### config.mk
export PLATFORM = asap7
export DESIGN_NAME = regfile_bypass
export DESIGN_NICKNAME = d
export VERILOG_FILES = /design/src/rtl/regfile_pkg.sv /design/src/rtl/regfile_scoreboard.sv /design/src/rtl/regfile_bypass.sv
export SDC_FILE = /design/constraint.sdc
export NUM_CORES = 2
export LEC_CHECK = 0
export BUFFER_PORTS_ARGS = -buffer_cell BUFx2_ASAP7_75t_R
export CAP_MARGIN = 20
export CELL_PAD_IN_SITES_DETAIL_PLACEMENT = 0
export CELL_PAD_IN_SITES_GLOBAL_PLACEMENT = 1
export CORE_MARGIN = 3
export CORE_UTILIZATION = 49
export CORNER = TC
export CTS_BUF_LIST = BUFx4_ASAP7_75t_R BUFx8_ASAP7_75t_R
export DETAILED_ROUTE_END_ITERATION = 7
export GPL_ROUTABILITY_DRIVEN = 1
export PLACE_DENSITY = 0.83
export REMOVE_ABC_BUFFERS = 1
export SLEW_MARGIN = 20
export SYNTH_ARGS = -nofsm -noshare
export SYNTH_HDL_FRONTEND = slang
export SYNTH_HIERARCHICAL = 1
export SYNTH_MINIMUM_KEEP_SIZE = 0
export SYNTH_SLANG_ARGS = --single-unit
export TNS_END_PERCENT = 5
### constraint.sdc
# times in ps, capacitances in fF
create_clock -name clk -period 1053 [get_ports clk]
set_input_delay 52.65 -clock clk [delete_from_list [all_inputs] [get_ports clk]]
set_output_delay 52.65 -clock clk [all_outputs]
set_load 5 [all_outputs]
### src/rtl/regfile_pkg.sv
// Shared register-file constants: default geometry and the hardwired-zero index.
// Used by the register file, decode and the hazard unit.
package regfile_pkg;

    localparam int XLEN_DEFAULT  = 32;
    localparam int NREGS_DEFAULT = 32;
    localparam int AW_DEFAULT    = $clog2(NREGS_DEFAULT);
    localparam int ZERO_REG      = 0;

endpackage

### src/rtl/regfile_scoreboard.sv
// Per-register busy scoreboard: claims set, writebacks clear, claim wins on collision.
// Keeps a running popcount and answers per-read-port busy lookups.
module regfile_scoreboard
    import regfile_pkg::*;
#(
    parameter int  NREGS = NREGS_DEFAULT,
    parameter int  NREAD = 2,
    localparam int AW    = $clog2(NREGS)
) (
    input  logic                clk,
    input  logic                rst_n,
    input  logic [NREAD*AW-1:0] rs_addr,
    output logic [NREAD-1:0]    rs_busy,
    input  logic                we,
    input  logic [AW-1:0]       rd_addr,
    input  logic                claim,
    input  logic [AW-1:0]       claim_addr,
    output logic [AW:0]         busy_count
);

    logic [NREGS-1:0] busy;
    logic [NREGS-1:0] busy_next;
    logic             set_en;
    logic             clr_en;
    logic             inc;
    logic             dec;

    assign set_en = claim && (claim_addr != AW'(ZERO_REG));
    assign clr_en = we && (rd_addr != AW'(ZERO_REG));

    // A release of the register being re-claimed in the same cycle is not a net release.
    assign inc = set_en && !busy[claim_addr];
    assign dec = clr_en && busy[rd_addr] && !(set_en && (claim_addr == rd_addr));

    always_comb begin
        busy_next = busy;
        if (clr_en) begin
            busy_next[rd_addr] = 1'b0;
        end
        if (set_en) begin
            busy_next[claim_addr] = 1'b1;
        end
        busy_next[ZERO_REG] = 1'b0;
    end

    always_ff @(posedge clk or negedge rst_n) begin
        if (!rst_n) begin
            busy       <= '0;
            busy_count <= '0;
        end else begin
            busy       <= busy_next;
            busy_count <= busy_count + (AW+1)'(inc) - (AW+1)'(dec);
        end
    end

    for (genvar i = 0; i < NREAD; i++) begin : g_port
        logic [AW-1:0] addr;
        assign addr       = rs_addr[i*AW +: AW];
        assign rs_busy[i] = (addr != AW'(ZERO_REG)) && busy[addr] && !(we && (rd_addr == addr));
    end

endmodule

### src/rtl/regfile_bypass.sv
// Integer register file: NREAD combinational read ports with write-to-read bypass,
// one write port, x0 hardwired to zero, and an in-flight producer scoreboard.
module regfile_bypass
    import regfile_pkg::*;
#(
    parameter int  XLEN  = XLEN_DEFAULT,
    parameter int  NREGS = NREGS_DEFAULT,
    parameter int  NREAD = 2,
    localparam int AW    = $clog2(NREGS)
) (
    input  logic                  clk,
    input  logic                  rst_n,
    input  logic [NREAD*AW-1:0]   rs_addr,
    output logic [NREAD*XLEN-1:0] rs_data,
    output logic [NREAD-1:0]      rs_busy,
    input  logic                  we,
    input  logic [AW-1:0]         rd_addr,
    input  logic [XLEN-1:0]       rd_data,
    input  logic                  claim,
    input  logic [AW-1:0]         claim_addr,
    output logic [AW:0]           busy_count
);

    logic [XLEN-1:0] regs [NREGS];
    logic            write_en;

    assign write_en = we && (rd_addr != AW'(ZERO_REG));

    always_ff @(posedge clk or negedge rst_n) begin
        if (!rst_n) begin
            for (int r = 0; r < NREGS; r++) begin
                regs[r] <= '0;
            end
        end else if (write_en) begin
            regs[rd_addr] <= rd_data;
        end
    end

    // Bypass lets an instruction reading a register in the writeback cycle see the new value.
    for (genvar i = 0; i < NREAD; i++) begin : g_read
        logic [AW-1:0] addr;
        assign addr = rs_addr[i*AW +: AW];

        always_comb begin
            rs_data[i*XLEN +: XLEN] = '0;
            if (addr == AW'(ZERO_REG)) begin
                rs_data[i*XLEN +: XLEN] = '0;
            end else if (write_en && (rd_addr == addr)) begin
                rs_data[i*XLEN +: XLEN] = rd_data;
            end else begin
                rs_data[i*XLEN +: XLEN] = regs[addr];
            end
        end
    end

    regfile_scoreboard #(
        .NREGS (NREGS),
        .NREAD (NREAD)
    ) u_scoreboard (
        .clk        (clk),
        .rst_n      (rst_n),
        .rs_addr    (rs_addr),
        .rs_busy    (rs_busy),
        .we         (we),
        .rd_addr    (rd_addr),
        .claim      (claim),
        .claim_addr (claim_addr),
        .busy_count (busy_count)
    );

endmodule

==> results.sh <==
export IMPL_outcome="finished, violations left"
export IMPL_failed_checks="max-slew violations"
export IMPL_r2r_slack_ps=587
export IMPL_total_leakage_power_nw=669
export IMPL_grt_max_degree=153
export IMPL_fp_dieH_um=50.6
export IMPL_route_final_wire_length_mm=30.4
export IMPL_dp_worst_setup_slack_ps=411
export IMPL_synthXorXnorAreaFrac_pct=0.415
export IMPL_yosys_area_share_adder_pct=0.0210
export IMPL_synthArstFlopShare_pct=100
export IMPL_level_count_of_the_clock_h_tree=4
export IMPL_postSynthCellCount=7511
export IMPL_synth_compound_area_share_pct=28.2
export IMPL_drc=0
export IMPL_ys_seq_area_share_pct=40.1
export IMPL_initial_standard_cell_utilization_of_the_core_pct=49.4
export IMPL_antenna_cells_inserted=0
export IMPL_irDropWorstVdd_mv=1.17
export IMPL_clock_sinks=1029
export IMPL_synth_comb_area_leader="compound AO/OA/AOI/OAI gates"
export IMPL_drtPass1Iterations=6
export IMPL_post_drt_wl_per_cell_um=3.48
export IMPL_worst_pin_slew_ps=358
export IMPL_synthTopCellsByCount="AO21x1 (1348), NOR2x1 (1041), DFFASRHQNx1 (1029)"
export IMPL_rsz_0062_raised_after_global_routing="no"
export IMPL_synth_area_um2=974
export IMPL_cellPowerDensity_nw_per_um2=3920
export IMPL_detailed_place_hpwl_mm=17.4
export IMPL_post_place_instance_area_um2=995
export IMPL_dominantRegCellSynth="DFFASRHQNx1"
export IMPL_hold_worst_slack_ps=11.8
export IMPL_min_delay_worst_endpoint="regs[132]"
export IMPL_nature_of_the_critical_path_startpoint="primary input"
export IMPL_arrival_ps=683
export IMPL_first_iter_violations=2219
export IMPL_yosys_register_bits=1029
export IMPL_slew_violations=40
export IMPL_critical_path_reg2reg_startpoint="u_scoreboard/busy[7]"
export IMPL_cp_max_fo=90
export IMPL_placeableCoreArea_um2=1970
export IMPL_worst_ep_required_time_ps=1000
export IMPL_antenna_left=0
export IMPL_tritoncts_num_buffers=134
export IMPL_worst_setup_path_type="in -> out"
export IMPL_gpl_final_weighted_congestion=0.600
export IMPL_synth_largest_area_cell="DFFASRHQNx1"
export IMPL_worstHoldPathCells=2
export IMPL_dieArea_um2=2560
export IMPL_maxCapViolations=0
export IMPL_areaGrowthSynthToFinish_pct=6.72
export IMPL_min_period_over_period_pct=69.9
export IMPL_ys_top_cells_by_area="DFFASRHQNx1 (40%), AO21x1 (12%), NOR2x1 (9.4%), OA211x2 (8.8%), NAND2x1 (7.0%)"
export IMPL_postSynthAreaPerCell_um2=0.130
export IMPL_tritoncts_clock_tree="built"
export IMPL_fp_dieW_um=50.6
export IMPL_viasPerCell=8.94
export IMPL_finalCriticalPeriod_ps=736
export IMPL_post_synth_and_or_nand_nor_area_fraction_pct=23.0
export IMPL_core_rowCount=164
export IMPL_reg2reg_to="u_scoreboard/busy_count[4]"
export IMPL_global_route_wire_length_before_repair_mm=42.5
export IMPL_relSlewSlack_pct=-11.9
export IMPL_final_nets=8286
export IMPL_yosysMostFrequentCell="AO21x1"
export IMPL_via_count=78100
export IMPL_timing_fmax_mhz=1360
export IMPL_total_negative_slack_ps=0
export IMPL_first_global_vias=64700
export IMPL_boundaryPins=128
export IMPL_place_port_buffers=127
export IMPL_groute_usage_overall_pct=13.7
export IMPL_final_layout_size_suffix_gt1_share_pct=23.3
export IMPL_finalSetupViolCount=0
export IMPL_multi_input_area_um2=503
export IMPL_worstSetupEndpointType="output port"
export IMPL_yosysUniqueCellTypes=43
export IMPL_clock_path_buffers=3
export IMPL_layout_setup_ws_ps=317
export IMPL_sequential_cell_area_um2=390
export IMPL_fillers=10300
export IMPL_final_hold_viol_count=0
export IMPL_worst_r2r_path_depth=12
export IMPL_timing_hold_worst_start="rd_data[4]"
export IMPL_final_cell_area_um2=1040
export IMPL_synth_top_area_share_pct=40.1
export IMPL_worst_clock_skew_ps=5.60
export IMPL_path_clk_slew_ps=16
export IMPL_worst_skew_pair_late_latency_ps=110
export IMPL_yosysWarningCount=33
export IMPL_grt_overflow_total=0
export IMPL_clock_root_buffer="BUFx8"
export IMPL_min_delay_worst_type="in -> reg"
==> layer usage <==
metal	vias up	GRT usage, %	wire length [um]
M1	26100	-	-
M2	43800	31.5	9660
M3	7553	28.1	14800
M4	702	4.53	5090
M5	21	2.46	778
M6	4	0	25
M7	-	0.0582	16
==> report_power, final <==
group / leakage, nW / switching (mW) / internal [mW]
clock: 46.1 / 0.453 / 0.599
sequential: 190 / 0.304 / 1.45
combinational: 433 / 0.588 / 0.689
total: 669 / 1.34 / 2.73
==> layout by cell type, fill, tap and decap left out, drive strengths merged, types with 2 or more instances in the layout <==
cell | netlist | final
DFFASRHQN | 1029 | 1029
BUF | 751 | 512
AOI22 | 27 | 27
AO21 | 1348 | 1348
AO222 | 2 | 2
AND4 | 10 | 10
OA21 | 254 | 254
NAND2 | 782 | 782
AOI221 | 19 | 19
NOR2 | 1041 | 1041
AO221 | 38 | 38
OR3 | 170 | 170
AND3 | 128 | 128
OA222 | 5 | 5
XNOR2 | 16 | 16
AOI21 | 16 | 16
AND2 | 254 | 254
OA31 | 5 | 5
AO33 | 18 | 18
OA211 | 736 | 736
OAI22 | 4 | 4
OA33 | 15 | 15
TIEHI | 2 | 1029
OAI21 | 65 | 65
AO22 | 32 | 32
XOR2 | 9 | 9
AO32 | 50 | 50
OR2 | 67 | 67
OR5 | 6 | 6
OR4 | 83 | 83
INV | 503 | 529
AOI211 | 23 | 23
==> registers in the layout (all words and copies together), names as in the netlist <==
| signal | count |
|---|---|
| regs | 992 |
| u_scoreboard/busy_count | 6 |
| u_scoreboard/busy | 31 |
==> cell type report <==
cell class | instances | area share (%)
clock inverter | 27 | 0.223
tap | 411 | 1.15
tie | 1029 | 4.33
sequential | 1029 | 37.5
clock buffer | 206 | 3.15
inverter | 503 | 2.15
timing repair buffer | 306 | 3.06
multi-input combinational | 5226 | 48.4
==> how the worst max path moves through the flow <==
stage / startpoint / to
after floorplan: rs_addr[5] / rs_data[42]
after global placement: rs_addr[6] / rs_data[43]
after detailed placement: rs_addr[6] / rs_data[43]
after CTS: rs_addr[6] / rs_data[43]
after global routing: rs_addr[5] / rs_data[63]
final: rs_addr[5] / rs_data[43]
==> metrics by stage <==
step	util, %	std cells	total power [mW]
after floorplan	-	7787	2.75
after global placement	50.5	8446	3.00
after detailed placement	50.5	8448	3.01
after CTS	52.4	8721	4.05
after global routing	52.7	8737	4.19
final	52.7	8737	4.08
==> what timing repair did <==
item                                   4_1_cts  5_1_grt
setup buffers                                0        0
endpoints found under the hold margin      654        0
hold buffers                                40        0
==> cell families after synthesis <==
logic type | count (synthesis)
fa+ha+maj | 1
flops | 1029
simple gates | 2543
buf+inv | 1254
other cells | 2
compound gates | 2657
xor+xnor | 25
==> worst max-delay path: stages <==
cell and delay, ps:
BUFx8 34, INVx4 70, BUFx10 54, BUFx24 27
BUFx24 26, OA211x2 121, OR3x1 31, AO21x1 22
OA21x2 17, AO32x1 38, BUFx2 33
Power figures use the tool's default switching activity.
